### config.mk
export PLATFORM = asap7
export DESIGN_NAME = hazard_stall_unit_flat
export DESIGN_NICKNAME = d
export VERILOG_FILES = /design/src/rtl/hazard_stall_unit_if.sv /design/src/rtl/hazard_stall_unit.sv /design/src/flat_wrapper.sv
export SDC_FILE = /design/constraint.sdc
export NUM_CORES = 1
export LEC_CHECK = 0
export ABC_AREA = 1
export BUFFER_PORTS_ARGS = -buffer_cell BUFx4_ASAP7_75t_R
export CAP_MARGIN = 20
export CORE_UTILIZATION = 50
export CORNER = TC
export CTS_CLUSTER_DIAMETER = 20
export CTS_CLUSTER_SIZE = 10
export DETAILED_ROUTE_END_ITERATION = 10
export PLACE_DENSITY = 0.76
export SYNTH_ARGS = -nofsm -noshare
export SYNTH_HDL_FRONTEND = slang
export SYNTH_SLANG_ARGS = --single-unit
### constraint.sdc
# times in ps, capacitances in fF
create_clock -name Clock -period 270 [get_ports Clock]
set_input_delay 27 -clock Clock [delete_from_list [all_inputs] [get_ports Clock]]
set_output_delay 27 -clock Clock [all_outputs]
set_load 3 [all_outputs]
### src/rtl/hazard_stall_unit_if.sv
// Signal bundle between the ID-stage control logic and the hazard/stall unit.
// The master drives the pipeline-state fields and receives the stall/flush controls.
interface hazard_stall_unit_if #(
  parameter int CNT_WIDTH = 16
);
  logic [4:0]           rsID;
  logic [4:0]           rtID;
  logic                 useRsID;
  logic                 useRtID;
  logic                 branchID;
  logic                 mduOpID;
  logic                 mduReadID;
  logic                 branchTakenID;
  logic [4:0]           destRegEX;
  logic                 regWriteEX;
  logic                 memReadEX;
  logic [4:0]           destRegMEM;
  logic                 memReadMEM;
  logic                 mduStartEX;
  logic                 stallIF;
  logic                 stallID;
  logic                 flushEX;
  logic                 flushID;
  logic                 mduBusy;
  logic [CNT_WIDTH-1:0] stallCount;

  modport master (
    output rsID, rtID, useRsID, useRtID, branchID, mduOpID, mduReadID,
           branchTakenID, destRegEX, regWriteEX, memReadEX, destRegMEM,
           memReadMEM, mduStartEX,
    input  stallIF, stallID, flushEX, flushID, mduBusy, stallCount
  );

  modport slave (
    input  rsID, rtID, useRsID, useRtID, branchID, mduOpID, mduReadID,
           branchTakenID, destRegEX, regWriteEX, memReadEX, destRegMEM,
           memReadMEM, mduStartEX,
    output stallIF, stallID, flushEX, flushID, mduBusy, stallCount
  );
endinterface

### src/rtl/hazard_stall_unit.sv
// Stall/flush generator for hazards that bypassing cannot cover: load-use, ID-stage
// branch operands, multi-cycle MDU busy, and taken-branch squash of the fetch slot.
module hazard_stall_unit #(
    parameter int MDU_LATENCY = 32,
    parameter int CNT_WIDTH   = 16
) (
    input logic                 Clock,
    input logic                 Reset,
    hazard_stall_unit_if.slave  hz
);

    typedef enum logic {IDLE, BUSY} mdu_state_t;

    localparam logic [5:0] RELOAD = 6'(MDU_LATENCY - 1);

    mdu_state_t           state;
    logic [5:0]           cnt;
    logic                 busy;
    logic [CNT_WIDTH-1:0] stall_count;

    logic match_ex, match_mem;
    logic load_use, br_ex, br_mem, mdu_haz, stall;

    // Register 0 is hardwired, so a zero destination never conflicts.
    assign match_ex  = hz.regWriteEX && (hz.destRegEX != 5'd0) &&
                       ((hz.useRsID && (hz.rsID == hz.destRegEX)) ||
                        (hz.useRtID && (hz.rtID == hz.destRegEX)));
    assign match_mem = (hz.destRegMEM != 5'd0) &&
                       ((hz.useRsID && (hz.rsID == hz.destRegMEM)) ||
                        (hz.useRtID && (hz.rtID == hz.destRegMEM)));

    assign load_use = hz.memReadEX && match_ex;
    assign br_ex    = hz.branchID && match_ex;
    assign br_mem   = hz.branchID && hz.memReadMEM && match_mem;
    assign mdu_haz  = busy && (hz.mduOpID || hz.mduReadID);
    assign stall    = load_use || br_ex || br_mem || mdu_haz;

    // A stalled branch is re-evaluated next cycle, so it must not squash now.
    assign hz.stallIF    = stall && !Reset;
    assign hz.stallID    = stall && !Reset;
    assign hz.flushEX    = stall && !Reset;
    assign hz.flushID    = hz.branchTakenID && !stall && !Reset;
    assign hz.mduBusy    = busy;
    assign hz.stallCount = stall_count;

    always_ff @(posedge Clock) begin
        if (Reset) begin
            state <= IDLE;
            cnt   <= 6'd0;
            busy  <= 1'b0;
        end else begin
            case (state)
                IDLE: begin
                    if (hz.mduStartEX) begin
                        state <= BUSY;
                        cnt   <= RELOAD;
                        busy  <= 1'b1;
                    end
                end
                BUSY: begin
                    if (hz.mduStartEX) begin
                        cnt <= RELOAD;
                    end else if (cnt == 6'd1) begin
                        state <= IDLE;
                        cnt   <= 6'd0;
                        busy  <= 1'b0;
                    end else begin
                        cnt <= cnt - 6'd1;
                    end
                end
            endcase
        end
    end

    // Saturating so a long stall storm cannot wrap the statistic back to small values.
    always_ff @(posedge Clock) begin
        if (Reset) begin
            stall_count <= '0;
        end else if (stall && (stall_count != '1)) begin
            stall_count <= stall_count + 1'b1;
        end
    end

endmodule

### src/flat_wrapper.sv
// flat-port wrapper written by rule: the top's interface ports become plain ports
module hazard_stall_unit_flat 
#(
    parameter int MDU_LATENCY = 32,
    parameter int CNT_WIDTH   = 16
)
  (Clock, Reset, hz_rsID, hz_rtID, hz_useRsID, hz_useRtID, hz_branchID, hz_mduOpID, hz_mduReadID, hz_branchTakenID, hz_destRegEX, hz_regWriteEX, hz_memReadEX, hz_destRegMEM, hz_memReadMEM, hz_mduStartEX, hz_stallIF, hz_stallID, hz_flushEX, hz_flushID, hz_mduBusy, hz_stallCount);
  hazard_stall_unit_if #(.CNT_WIDTH(CNT_WIDTH)) hz_i ();
  input logic Clock;
  input logic Reset;
  input wire logic [$bits(hz_i.rsID)-1:0] hz_rsID;
  input wire logic [$bits(hz_i.rtID)-1:0] hz_rtID;
  input wire logic [$bits(hz_i.useRsID)-1:0] hz_useRsID;
  input wire logic [$bits(hz_i.useRtID)-1:0] hz_useRtID;
  input wire logic [$bits(hz_i.branchID)-1:0] hz_branchID;
  input wire logic [$bits(hz_i.mduOpID)-1:0] hz_mduOpID;
  input wire logic [$bits(hz_i.mduReadID)-1:0] hz_mduReadID;
  input wire logic [$bits(hz_i.branchTakenID)-1:0] hz_branchTakenID;
  input wire logic [$bits(hz_i.destRegEX)-1:0] hz_destRegEX;
  input wire logic [$bits(hz_i.regWriteEX)-1:0] hz_regWriteEX;
  input wire logic [$bits(hz_i.memReadEX)-1:0] hz_memReadEX;
  input wire logic [$bits(hz_i.destRegMEM)-1:0] hz_destRegMEM;
  input wire logic [$bits(hz_i.memReadMEM)-1:0] hz_memReadMEM;
  input wire logic [$bits(hz_i.mduStartEX)-1:0] hz_mduStartEX;
  output wire logic [$bits(hz_i.stallIF)-1:0] hz_stallIF;
  output wire logic [$bits(hz_i.stallID)-1:0] hz_stallID;
  output wire logic [$bits(hz_i.flushEX)-1:0] hz_flushEX;
  output wire logic [$bits(hz_i.flushID)-1:0] hz_flushID;
  output wire logic [$bits(hz_i.mduBusy)-1:0] hz_mduBusy;
  output wire logic [$bits(hz_i.stallCount)-1:0] hz_stallCount;
  assign hz_i.rsID = hz_rsID;
  assign hz_i.rtID = hz_rtID;
  assign hz_i.useRsID = hz_useRsID;
  assign hz_i.useRtID = hz_useRtID;
  assign hz_i.branchID = hz_branchID;
  assign hz_i.mduOpID = hz_mduOpID;
  assign hz_i.mduReadID = hz_mduReadID;
  assign hz_i.branchTakenID = hz_branchTakenID;
  assign hz_i.destRegEX = hz_destRegEX;
  assign hz_i.regWriteEX = hz_regWriteEX;
  assign hz_i.memReadEX = hz_memReadEX;
  assign hz_i.destRegMEM = hz_destRegMEM;
  assign hz_i.memReadMEM = hz_memReadMEM;
  assign hz_i.mduStartEX = hz_mduStartEX;
  assign hz_stallIF = hz_i.stallIF;
  assign hz_stallID = hz_i.stallID;
  assign hz_flushEX = hz_i.flushEX;
  assign hz_flushID = hz_i.flushID;
  assign hz_mduBusy = hz_i.mduBusy;
  assign hz_stallCount = hz_i.stallCount;
  hazard_stall_unit #(.MDU_LATENCY(MDU_LATENCY), .CNT_WIDTH(CNT_WIDTH)) u_core (.Clock(Clock), .Reset(Reset), .hz(hz_i));
endmodule
==> results of run 1 <==
==> logic make-up after synthesis <==
family                    synth area share
and+or+nand+nor                      0.348
AOI/OAI and AO/OA                    0.188
buffers and inverters               0.0835
xor gates and xnor gates             0.138
DFF                                  0.242
==> cell type report <==
cell class,count,share of cell area
multi-input cells,165,0.521
clock buffers,3,0.00583
flip-flops and latches,24,0.187
well taps,54,0.0420
inverters,42,0.0494
clock inverters,1,0.00194
repair buffers,73,0.193
==> sequential cells by signal, indices dropped and copies added, names as in the netlist <==
signal / cells
u_core.hz.stallCount: 16
u_core.hz.mduBusy: 1
u_core.cnt: 6
u_core.state: 1
==> repair_timing <==
item | in CTS | in global routing
endpoints found under the setup margin | 2 | 12
cloned | 0 | 2
resized for setup | 0 | 5
endpoints found under the hold margin | 7 | 0
hold buffers | 1 | 0
pin swaps | 0 | 6
setup buffers | 0 | 3
==> synthesized netlist by cell type <==
library cell / count / area share
OAI22x1: 2 / 0.010
OR4x1: 2 / 0.0070
DFFHQNx1: 24 / 0.24
AO21x1: 9 / 0.027
NAND2x1: 24 / 0.072
AND4x1: 1 / 0.0035
XNOR2x2: 7 / 0.039
AND2x4: 5 / 0.025
NAND3x2: 1 / 0.010
NAND2x2: 1 / 0.0050
OA211x2: 2 / 0.0081
NOR2x1: 16 / 0.048
OR3x1: 4 / 0.012
OA21x2: 4 / 0.014
XOR2x2: 18 / 0.10
NOR3x2: 2 / 0.020
BUFx6f: 2 / 0.010
NOR2x2: 10 / 0.050
AND2x2: 6 / 0.018
NOR3x1: 5 / 0.028
NAND3x1: 2 / 0.011
AOI21x1: 14 / 0.056
INVx1: 42 / 0.063
BUFx2: 4 / 0.010
AND5x1: 1 / 0.0040
OAI21x1: 18 / 0.072
AND3x1: 11 / 0.033
==> metal layers <==
metal  share of wire  vias up  GRT usage
M7                 0        -          0
M6                 0        0          0
M5             0.043        0     0.0238
M4             0.089       28     0.0319
M3              0.48       97      0.143
M2              0.39     1088      0.151
M1                 -      888          -
==> through the flow <==
step,TNS [ps],hold WS (ps)
after floorplan,-434,35.4
final,-1.48,4.62
after global routing,-134,4.34
after CTS,-3.33,4.42
after global placement,0,58.3
after detailed placement,-0.829,58.3
==> report_power, final <==
part	internal, mW	leakage, nW	switching (mW)	total [mW]
Combinational	0.0590	29.2	0.0535	0.112
Sequential	0.113	5.37	0.00725	0.121
Clock	0.0132	0.281	0.0328	0.0460
==> tightest hold or removal path: stages <==
cell     delay, ps
BUFx4           25
NOR2x1          13
AOI21x1          9
==> worst min-delay path by stage <==
stage | start | end | slack [ps] | cells after the start
2_1_floorplan | hz_mduStartEX | u_core.cnt[1] | 35 | 2
3_3_place_gp | Reset | u_core.cnt[1] | 58 | 2
3_5_place_dp | Reset | u_core.cnt[1] | 58 | 2
4_1_cts | hz_mduStartEX | u_core.cnt[1] | 4 | 3
5_1_grt | hz_mduStartEX | u_core.cnt[2] | 4 | 2
6_report | hz_mduStartEX | u_core.cnt[1] | 5 | 3
==> implementation parameters, run 1 <==
Parameter                              Value

Run status
  Status    finished, violations left
  Violations in the final reports    negative setup slack

Drt
  Count of routing violations after the opening detailed-route iteration    23
  DR WL/cell    1.40 µm
  Overall via count from detail_route    2101
  M2 wire length    197 µm
  Total length of routed M4 wires    45 µm
  First-pass iteration count of the detailed router    2
  Number of design rule violations left after detail routing    0
  M3 WL post-DR    243 µm
  Routed via count divided by cell count    5.80
  Number of routed nets with antenna violations    0
  Final wirelength    508 µm

Setup path
  Arr. time, crit path    314 ps
  Startpoint kind of the worst setup timing path    register
  Worst Path Required    313 ps
  End point of the critical path    u_core.hz.stallCount[11]
  Peak per-stage delay on the critical path    72 ps
  Worst setup path start    u_core.hz.stallCount[0]
  Reg2Reg Setup Slack    -0.8 ps
  Terminus of the critical flop-to-flop path    u_core.hz.stallCount[11]
  Critical path class    reg2reg
  Sum of buffers and inverters on the critical path    1
  Max Fanout on Critical Path    5
  Worst Reg2Reg Path Length in Cells    9
  Critical-path top delay cell    DFFHQNx1
  Number of cells on the critical path    9
  Nature of the critical path endpoint    register
  Startpoint of the lowest-slack register-to-register path    u_core.hz.stallCount[0]
  Sequence of cells on the critical path    NOR3x2 > NAND2x2 > NOR3x2 > NAND3x2 > NOR2x2 > AOI21x1 > BUFx3 > OAI21x1 > NOR2x2
  Top delay family on crit path    simple AND/OR/NAND/NOR gates

Placement
  Post-placement setup slack    -0.742 ps
  # placed instances    352
  Half-perimeter wire length after placement    434 µm
  Dpl cell area    36.6 µm²
  Port buffer count    52
  Final estimated routing congestion in global placement    0.525

Timing
  Tightest slew margin relative to the limit    0.810
  Final Skew    6.66 ps
  Least setup slack across all paths after layout    -0.801 ps
  RSZ-0062 raised after global routing    yes
  Count of endpoints failing hold in the final timing report    0
  Count of final max-slew check failures    0
  Tcrit/Tclk final    1.00
  Fmax    3690 MHz
  Shortest period the worst path allows    271 ps
  Setup Viol. Count Final    3
  Actual slew at the worst max-slew pin    60.8 ps

Die
  Placeable Area    55.1 µm²
  Row cnt    27
  Overall die height    9.61 µm
  Starting density of the core    0.526
  Die boundary width    9.61 µm
  Total die area    92.4 µm²
  Top-Level Pins    53

Layout
  Total area of multi-input combinational cells    19.6 µm²
  Share of layout cells above drive strength 1    0.435
  Area added between synthesis and finish    29.5%
  Final Non-Filler Cells    362
  Net total in the final layout    341
  Commonest cells after routing, fill and taps aside    BUFx4, INVx1, NAND2x1, DFFHQNx1
  Footprint of the flip-flops and latches    7.00 µm²
  Antenna cells    0
  Number of inserted filler cells in the final layout    305
  Commonest non-fill, non-tap cell in the layout    BUFx4
  Post-layout utilization of the core    0.681
  Non-Filler Cell Area, Final    37.5 µm²

Global route
  Sum of overflow across all layers after global routing    0
  Overall routing resource usage    0.0720
  Pin count of the biggest net entering global routing    21
  Wire length of the first global-routing pass    855 µm
  Number of global-route vias before repair    2074

Clock tree
  Clock-pin slew reported for the worst setup and hold paths after clock tree synthesis    44 ps
  Clock buffer depth    2
  Number of buffers inserted during clock tree synthesis    3
  Sink Count    24
  CTS Root Cell    BUFx2
  H-tree depth    1
  TritonCTS clock tree    done
  Clk Latency, worst-skew pair    51 ps

Run
  Count of max-cap constraint violations    0

Synthesis
  Post-synth cell types    27
  Cell area after synthesis    29.0 µm²
  Synthesized Nets    269
  #FFs+latches synth    24
  Synth warn    1
  Sequential-to-total area share from yosys stat    0.242
  Synthesized instance count    237
  Synthesized area per cell    0.122 µm²

Power and ir drop
  Power Dens Cells    7440 nW/µm²
  Maximum vdd drop    2.30 mV
  Final total power    0.279 mW
  Cell leakage power    34.8 nW

Hold path
  Class of the tightest hold or removal check    in2reg
Note: power is estimated with default switching activity, not from simulation.
==> inputs of run 2 (changes only) <==
--- a/config.mk
+++ b/config.mk
@@ -8,12 +8,13 @@
 export ABC_AREA = 1
 export BUFFER_PORTS_ARGS = -buffer_cell BUFx4_ASAP7_75t_R
 export CAP_MARGIN = 20
-export CORE_UTILIZATION = 50
+export CORE_UTILIZATION = 59
 export CORNER = TC
 export CTS_CLUSTER_DIAMETER = 20
 export CTS_CLUSTER_SIZE = 10
 export DETAILED_ROUTE_END_ITERATION = 10
-export PLACE_DENSITY = 0.76
+export HOLD_SLACK_MARGIN = 10.0
+export PLACE_DENSITY = 0.84
 export SYNTH_ARGS = -nofsm -noshare
 export SYNTH_HDL_FRONTEND = slang
 export SYNTH_SLANG_ARGS = --single-unit
==> constraint.sdc (replaced) <==
# times in ps, capacitances in fF
create_clock -name Clock -period 340 [get_ports Clock]
set_input_delay 34 -clock Clock [delete_from_list [all_inputs] [get_ports Clock]]
set_output_delay 34 -clock Clock [all_outputs]
set_load 3 [all_outputs]
==> run 2 against run 1 <==
Compared with the run above:
- sequential power decreased by 20%
- the flow now finishes without violations
- global-route usage increased by 1.1 points
- via count decreased by 3.0%
- largest cell class unchanged
- clock skew decreased by 0.55 ps
- maximum frequency decreased by 15%
- core utilization increased by 8.4 points
- combinational power decreased by 25%
- non-clock buffer count decreased by 15
- count of clock-buffer cells in the layout unchanged
- highest routed layer unchanged
- cell count decreased by 5.2%
==> implementation parameters, run 2 (synthesis results as in run 1) <==
Parameter                              Value

Drt
  DR WL/cell    1.46 µm (+3.9%)
  Overall via count from detail_route    2039 (-3.0%)
  Count of routing violations after the opening detailed-route iteration    30 (+30%)
  M2 wire length    185 µm (-6.1%)
  Number of design rule violations left after detail routing    0 (unchanged)
  Total length of routed M4 wires    47 µm (+4.4%)
  Routed via count divided by cell count    5.94 (+2.4%)
  M3 WL post-DR    235 µm (-3.3%)
  Final wirelength    500 µm (-1.6%)
  Number of routed nets with antenna violations    0 (unchanged)
  First-pass iteration count of the detailed router    4 (+2)

Layout
  Footprint of the flip-flops and latches    7.00 µm² (unchanged)
  Share of layout cells above drive strength 1    0.403 (-0.0323)
  Number of inserted filler cells in the final layout    252 (-17%)
  Total area of multi-input combinational cells    19.6 µm² (unchanged)
  Final Non-Filler Cells    343 (-5.2%)
  Post-layout utilization of the core    0.764 (+0.0837)
  Area added between synthesis and finish    24.1%
  Net total in the final layout    326 (-4.4%)
  Antenna cells    0 (unchanged)
  Commonest non-fill, non-tap cell in the layout    BUFx4
  Number of flip-flops under the largest register name    16 (unchanged)
  Commonest cells after routing, fill and taps aside    BUFx4, INVx1, NAND2x1, DFFHQNx1

Clock tree
  Clock-pin slew reported for the worst setup and hold paths after clock tree synthesis    46 ps (+2 ps)
  TritonCTS clock tree    done
  Post-CTS sizing    0 (unchanged)
  H-tree depth    1 (unchanged)
  Sink Count    24 (unchanged)
  Number of buffers inserted during clock tree synthesis    3 (unchanged)
  Clk Latency, worst-skew pair    52 ps (about the same)
  Clock buffer depth    2 (unchanged)
  CTS Root Cell    BUFx2

Global route
  Sum of overflow across all layers after global routing    0 (unchanged)
  Pin count of the biggest net entering global routing    15 (-29%)
  Number of global-route vias before repair    2063 (-0.53%)
  Wire length of the first global-routing pass    852 µm (-0.35%)
  Overall routing resource usage    0.0831 (+0.0112)

Die
  Die boundary width    9.01 µm (-6.3%)
  Row cnt    25 (-7.4%)
  Starting density of the core    0.616 (+0.0905)
  Total die area    81.1 µm² (-12%)
  Overall die height    9.01 µm (-6.3%)
  Placeable Area    47.0 µm² (-15%)
  Top-Level Pins    53 (unchanged)

Timing
  Shortest period the worst path allows    317 ps (+46.3 ps)
  Tcrit/Tclk final    0.933 (-0.0703)
  Setup Viol. Count Final    0 (-3)
  RSZ-0062 raised after global routing    no
  Fmax    3150 MHz (-15%)
  Count of final max-slew check failures    0 (unchanged)
  Actual slew at the worst max-slew pin    82.4 ps (+21.6 ps)
  Final Skew    6.11 ps (-0.549 ps)
  Tightest slew margin relative to the limit    0.743 (-0.0675)
  Setup TNS    0 ps (+1.48 ps)
  Count of endpoints failing hold in the final timing report    0 (unchanged)

Setup path
  Startpoint kind of the worst setup timing path    register
  Critical path class    reg2reg
  Max Fanout on Critical Path    12 (+7)
  Arr. time, crit path    353 ps (+39 ps)
  Worst setup path start    u_core.hz.stallCount[1]
  End point of the critical path    u_core.hz.stallCount[7]
  Startpoint of the lowest-slack register-to-register path    u_core.hz.stallCount[1]
  Nature of the critical path endpoint    register
  Worst Path Required    376 ps (+63 ps)
  Worst Reg2Reg Path Length in Cells    9 (unchanged)
  Terminus of the critical flop-to-flop path    u_core.hz.stallCount[7]
  Reg2Reg Setup Slack    23 ps (+24 ps)

Run status
  Status    finished, final reports clean

Power and ir drop
  Maximum vdd drop    1.61 mV (-30%)
  Power Dens Cells    6050 nW/µm² (-19%)
  Final total power    0.218 mW (-22%)
  Cell leakage power    31.7 nW (-8.8%)

Hold path
  Class of the tightest hold or removal check    in2reg

Placement
  Port buffer count    52 (unchanged)
  Half-perimeter wire length after placement    451 µm (+3.9%)
  # placed instances    337 (-4.3%)
  Final estimated routing congestion in global placement    0.543 (+3.4%)

Run
  Count of max-cap constraint violations    0 (unchanged)
[run 2: cell types whose count changed in the layout (fill, tap and decap cells not counted)]
| cell | delta |
|---|---|
| BUFx6f | -2 |
| INVx1 | +1 |
| BUFx2 | +1 |
| INVx2 | -1 |
| BUFx3 | -14 |
[run 2: worst min path at each step]
stage | start | end | slack [ps] | depth (start not counted)
final | Reset | u_core.cnt[3] | 18 | 3
after global routing | Reset | u_core.cnt[1] | 16 | 3
after CTS | Reset | u_core.cnt[3] | 17 | 3
after detailed placement | Reset | u_core.cnt[1] | 66 | 2
after global placement | Reset | u_core.cnt[1] | 66 | 2
after floorplan | hz_mduStartEX | u_core.cnt[1] | 42 | 2
[run 2: layout make-up]
cell class,count,share of cell area
clock buffer,3,0.00609
multi-input combinational,165,0.544
timing repair buffer,58,0.161
tap,50,0.0406
inverter,42,0.0511
clock inverter,1,0.00203
sequential,24,0.195
[run 2: power breakdown]
| group | internal [mW] | leakage [nW] | switching [mW] |
|---|---|---|---|
| Sequential | 0.0899 | 5.37 | 0.00630 |
| Combinational | 0.0428 | 26.1 | 0.0410 |
| Clock | 0.0105 | 0.281 | 0.0271 |
[run 2: layer usage]
layer	part of all wire	GRT usage	vias to the layer above
M7	0	0	-
M3	0.47	0.164	97
M5	0.062	0.0354	0
M2	0.37	0.172	1051
M1	-	-	859
M4	0.094	0.0349	32
M6	0	0	0
[run 2: what timing repair did]
action | CTS | global route
hold buffers | 2 | 0
setup endpoints to repair | 0 | 0
hold endpoints to repair | 8 | 0
setup buffers | 0 | 0
[run 2: worst max-delay path, cell delays in order (launching register included)]
cell and delay (ps):
DFFHQNx1 77, NOR3x2 29, NAND2x2 29, NOR3x2 27
NAND3x2 22, NOR2x2 24, AOI21x1 23, BUFx3 38
NAND2x1 17, AOI21x1 13
[run 2: metrics by stage]
step	hold slack (ps)	setup slack (ps)	area (µm²)
3_5_place_dp	66.3	27.7	35.5
2_1_floorplan	42.4	36.7	29.0
3_3_place_gp	65.6	32.7	35.5
6_report	17.6	22.9	35.9
4_1_cts	16.9	22.5	35.9
5_1_grt	15.6	9.46	35.9
==> inputs of run 3 (changes only) <==
--- a/config.mk
+++ b/config.mk
@@ -15,6 +15,7 @@
 export DETAILED_ROUTE_END_ITERATION = 10
 export HOLD_SLACK_MARGIN = 10.0
 export PLACE_DENSITY = 0.84
+export SETUP_SLACK_MARGIN = 30.0
 export SYNTH_ARGS = -nofsm -noshare
 export SYNTH_HDL_FRONTEND = slang
 export SYNTH_SLANG_ARGS = --single-unit
==> run 3 against run 2 <==
Compared with the run above:
- critical path depth stayed put
- clock power is essentially flat
- count of clock-buffer cells in the layout is the same
- power grew 1.3%
- worst hold slack worse by 5.7 ps
- first-iteration DRC count fell by 33%
- highest routed layer unchanged
- largest cell class unchanged
- register-to-register slack improved by 17 ps
==> implementation parameters, run 3 (synthesis results as in run 1) <==
Parameter                              Value

Run status
  Status    finished, final reports clean

Timing
  Setup Viol. Count Final    0 (unchanged)
  Count of final max-slew check failures    0 (unchanged)
  Final Skew    6.12 ps (+0.0112 ps)
  Tcrit/Tclk final    0.881 (-0.0514)
  RSZ-0062 raised after global routing    yes
  Fmax    3340 MHz (+5.8%)
  Count of endpoints failing hold in the final timing report    0 (unchanged)
  Actual slew at the worst max-slew pin    81.4 ps (-0.936 ps)
  Tightest slew margin relative to the limit    0.746 (+0.00293)
  Shortest period the worst path allows    300 ps (-17.5 ps)
  Setup TNS    0 ps (unchanged)

Drt
  First-pass iteration count of the detailed router    4 (unchanged)
  DR WL/cell    1.45 µm (-0.74%)
  M2 wire length    185 µm (unchanged)
  Total length of routed M4 wires    50 µm (+6.4%)
  Number of routed nets with antenna violations    0 (unchanged)
  Routed via count divided by cell count    5.89 (-1.0%)
  Overall via count from detail_route    2054 (+0.74%)
  Final wirelength    505 µm (+1.0%)
  Number of design rule violations left after detail routing    0 (unchanged)
  M3 WL post-DR    236 µm (+0.43%)
  Count of routing violations after the opening detailed-route iteration    20 (-33%)

Layout
  Area added between synthesis and finish    26.0%
  Number of inserted filler cells in the final layout    244 (-3.2%)
  Non-Filler Cell Area, Final    36.5 µm² (+1.5%)
  Commonest cells after routing, fill and taps aside    BUFx4, INVx1, NAND2x1, DFFHQNx1
  Antenna cells    0 (unchanged)
  Commonest non-fill, non-tap cell in the layout    BUFx4
  Share of layout cells above drive strength 1    0.415 (+0.0120)
  Total area of multi-input combinational cells    19.6 µm² (unchanged)
  Net total in the final layout    332 (+1.8%)
  Number of flip-flops under the largest register name    16 (unchanged)
  Footprint of the flip-flops and latches    7.00 µm² (unchanged)

Hold path
  Number of instances on the worst hold path    3 (unchanged)
  Worst hold path startpoint    Reset
  Class of the tightest hold or removal check    in2reg
  Endpoint of the worst hold path    u_core.cnt[1]

Power and ir drop
  Sw Pwr    0.0750 mW (+0.89%)
  Switching part of the total power    0.341 (-0.00124)
  Maximum vdd drop    1.62 mV (+0.46%)
  Comb power frac    0.394 (+0.009)
  Final total power    0.220 mW (+1.3%)
  Share of total power in the clock network    0.171 (-0.002)
  Cell leakage power    32.7 nW (+3.0%)
  Power Dens Cells    6040 nW/µm² (-0.28%)
  Sequential Power Share    0.435 (-0.007)
  Internal power consumption    0.145 mW (+1.4%)

Die
  Row cnt    25 (unchanged)
  Top-Level Pins    53 (unchanged)
  Placeable Area    47.0 µm² (unchanged)
  Total die area    81.1 µm² (unchanged)
  Die boundary width    9.01 µm (unchanged)
  Overall die height    9.01 µm (unchanged)
  Starting density of the core    0.616 (unchanged)

Global route
  Wire length of the first global-routing pass    857 µm (+0.59%)
  Overall routing resource usage    0.0836 (+0.000459)
  Pin count of the biggest net entering global routing    15 (unchanged)
  Sum of overflow across all layers after global routing    0 (unchanged)
  Number of global-route vias before repair    2084 (+1.0%)

Setup path
  Reg2Reg Setup Slack    40 ps (+17 ps)
  Worst Path Required    377 ps (about the same)
  Max Fanout on Critical Path    12 (unchanged)
  Nature of the critical path endpoint    register
  Startpoint kind of the worst setup timing path    register
  Arr. time, crit path    336 ps (-17 ps)
  Critical path class    reg2reg
  Worst Reg2Reg Path Length in Cells    9 (unchanged)
  Startpoint of the lowest-slack register-to-register path    u_core.hz.stallCount[0]
  Terminus of the critical flop-to-flop path    u_core.hz.stallCount[7]

Placement
  Port buffer count    52 (unchanged)
  Dpl cell area    35.5 µm² (unchanged)
  Final estimated routing congestion in global placement    0.543 (unchanged)
  Half-perimeter wire length after placement    451 µm (unchanged)

Clock tree
  Clk Latency, worst-skew pair    52 ps (about the same)
  Sink Count    24 (unchanged)
  CTS Root Cell    BUFx2
  H-tree depth    1 (unchanged)
  Clock buffer depth    2 (unchanged)
  Clock-pin slew reported for the worst setup and hold paths after clock tree synthesis    46 ps (about the same)
  TritonCTS clock tree    done
  Number of buffers inserted during clock tree synthesis    3 (unchanged)

Run
  Count of max-cap constraint violations    0 (unchanged)
## run 3: cell types whose count changed in the layout (fill, tap and decap cells not counted)
cell,change
BUFx2,+2
BUFx4f,+1
BUFx5,+1
BUFx3,+2
## run 3: power groups by stage
stage                     logic [mW]  clock network, mW  registers, mW
after detailed placement      0.0838                  0          0.100
after global placement        0.0833                  0          0.100
after floorplan               0.0602                  0         0.0994
after global routing          0.0905             0.0406         0.0962
final                         0.0869             0.0377         0.0957
after CTS                     0.0863             0.0382         0.0960
## run 3: layout make-up
class                   count  area share
clock inverters             1     0.00200
inverters                  42      0.0503
flip-flops and latches     24       0.192
repair buffers             64       0.174
clock buffers               3     0.00599
well taps                  50      0.0400
multi-input cells         165       0.536
## run 3: metrics by stage
step,hold WS [ps],cells,worst slack (ps),util
2_1_floorplan,42.4,237,36.7,-
3_3_place_gp,65.6,337,32.7,0.755
3_5_place_dp,66.3,337,27.7,0.755
4_1_cts,12.1,347,28.2,0.771
5_1_grt,10.7,349,27.1,0.776
6_report,12.0,349,40.4,0.776
## run 3: per-layer routing
metal	vias to the layer above	part of all wire	global-route usage
M1	871	-	-
M4	32	0.099	0.0349
M3	106	0.47	0.165
M2	1045	0.37	0.173
M7	-	0	0
M5	0	0.061	0.0354
M6	0	0	0
## run 3: worst max-delay path by stage
| stage | from | end | slack [ps] | cells after the start |
|---|---|---|---|---|
| global route | u_core.hz.stallCount[0] | u_core.hz.stallCount[7] | 27 | 9 |
| detailed placement | u_core.hz.stallCount[1] | u_core.hz.stallCount[2] | 28 | 9 |
| finish | u_core.hz.stallCount[0] | u_core.hz.stallCount[7] | 40 | 9 |
| global placement | u_core.hz.stallCount[1] | u_core.hz.stallCount[2] | 33 | 9 |
| CTS | u_core.hz.stallCount[2] | u_core.hz.stallCount[7] | 28 | 9 |
| floorplan | u_core.hz.stallCount[1] | u_core.hz.stallCount[11] | 37 | 9 |
## run 3: worst max-delay path, cell delays in order (launching register included)
cell      delay (ps)
DFFHQNx1          72
NOR3x2            29
NAND2x2           23
NOR3x2            24
NAND3x2           22
NOR2x2            24
AOI21x1           24
BUFx5             37
NAND2x1           14
AOI21x1           12
## run 3: timing repair
item / CTS / global route
hold endpoints to repair: 8 / 0
pin swaps: 0 / 2
endpoints found under the setup margin: 11 / 14
setup buffers: 2 / 2
gates resized for setup: 0 / 3
cloned: 0 / 0
hold buffers: 4 / 0
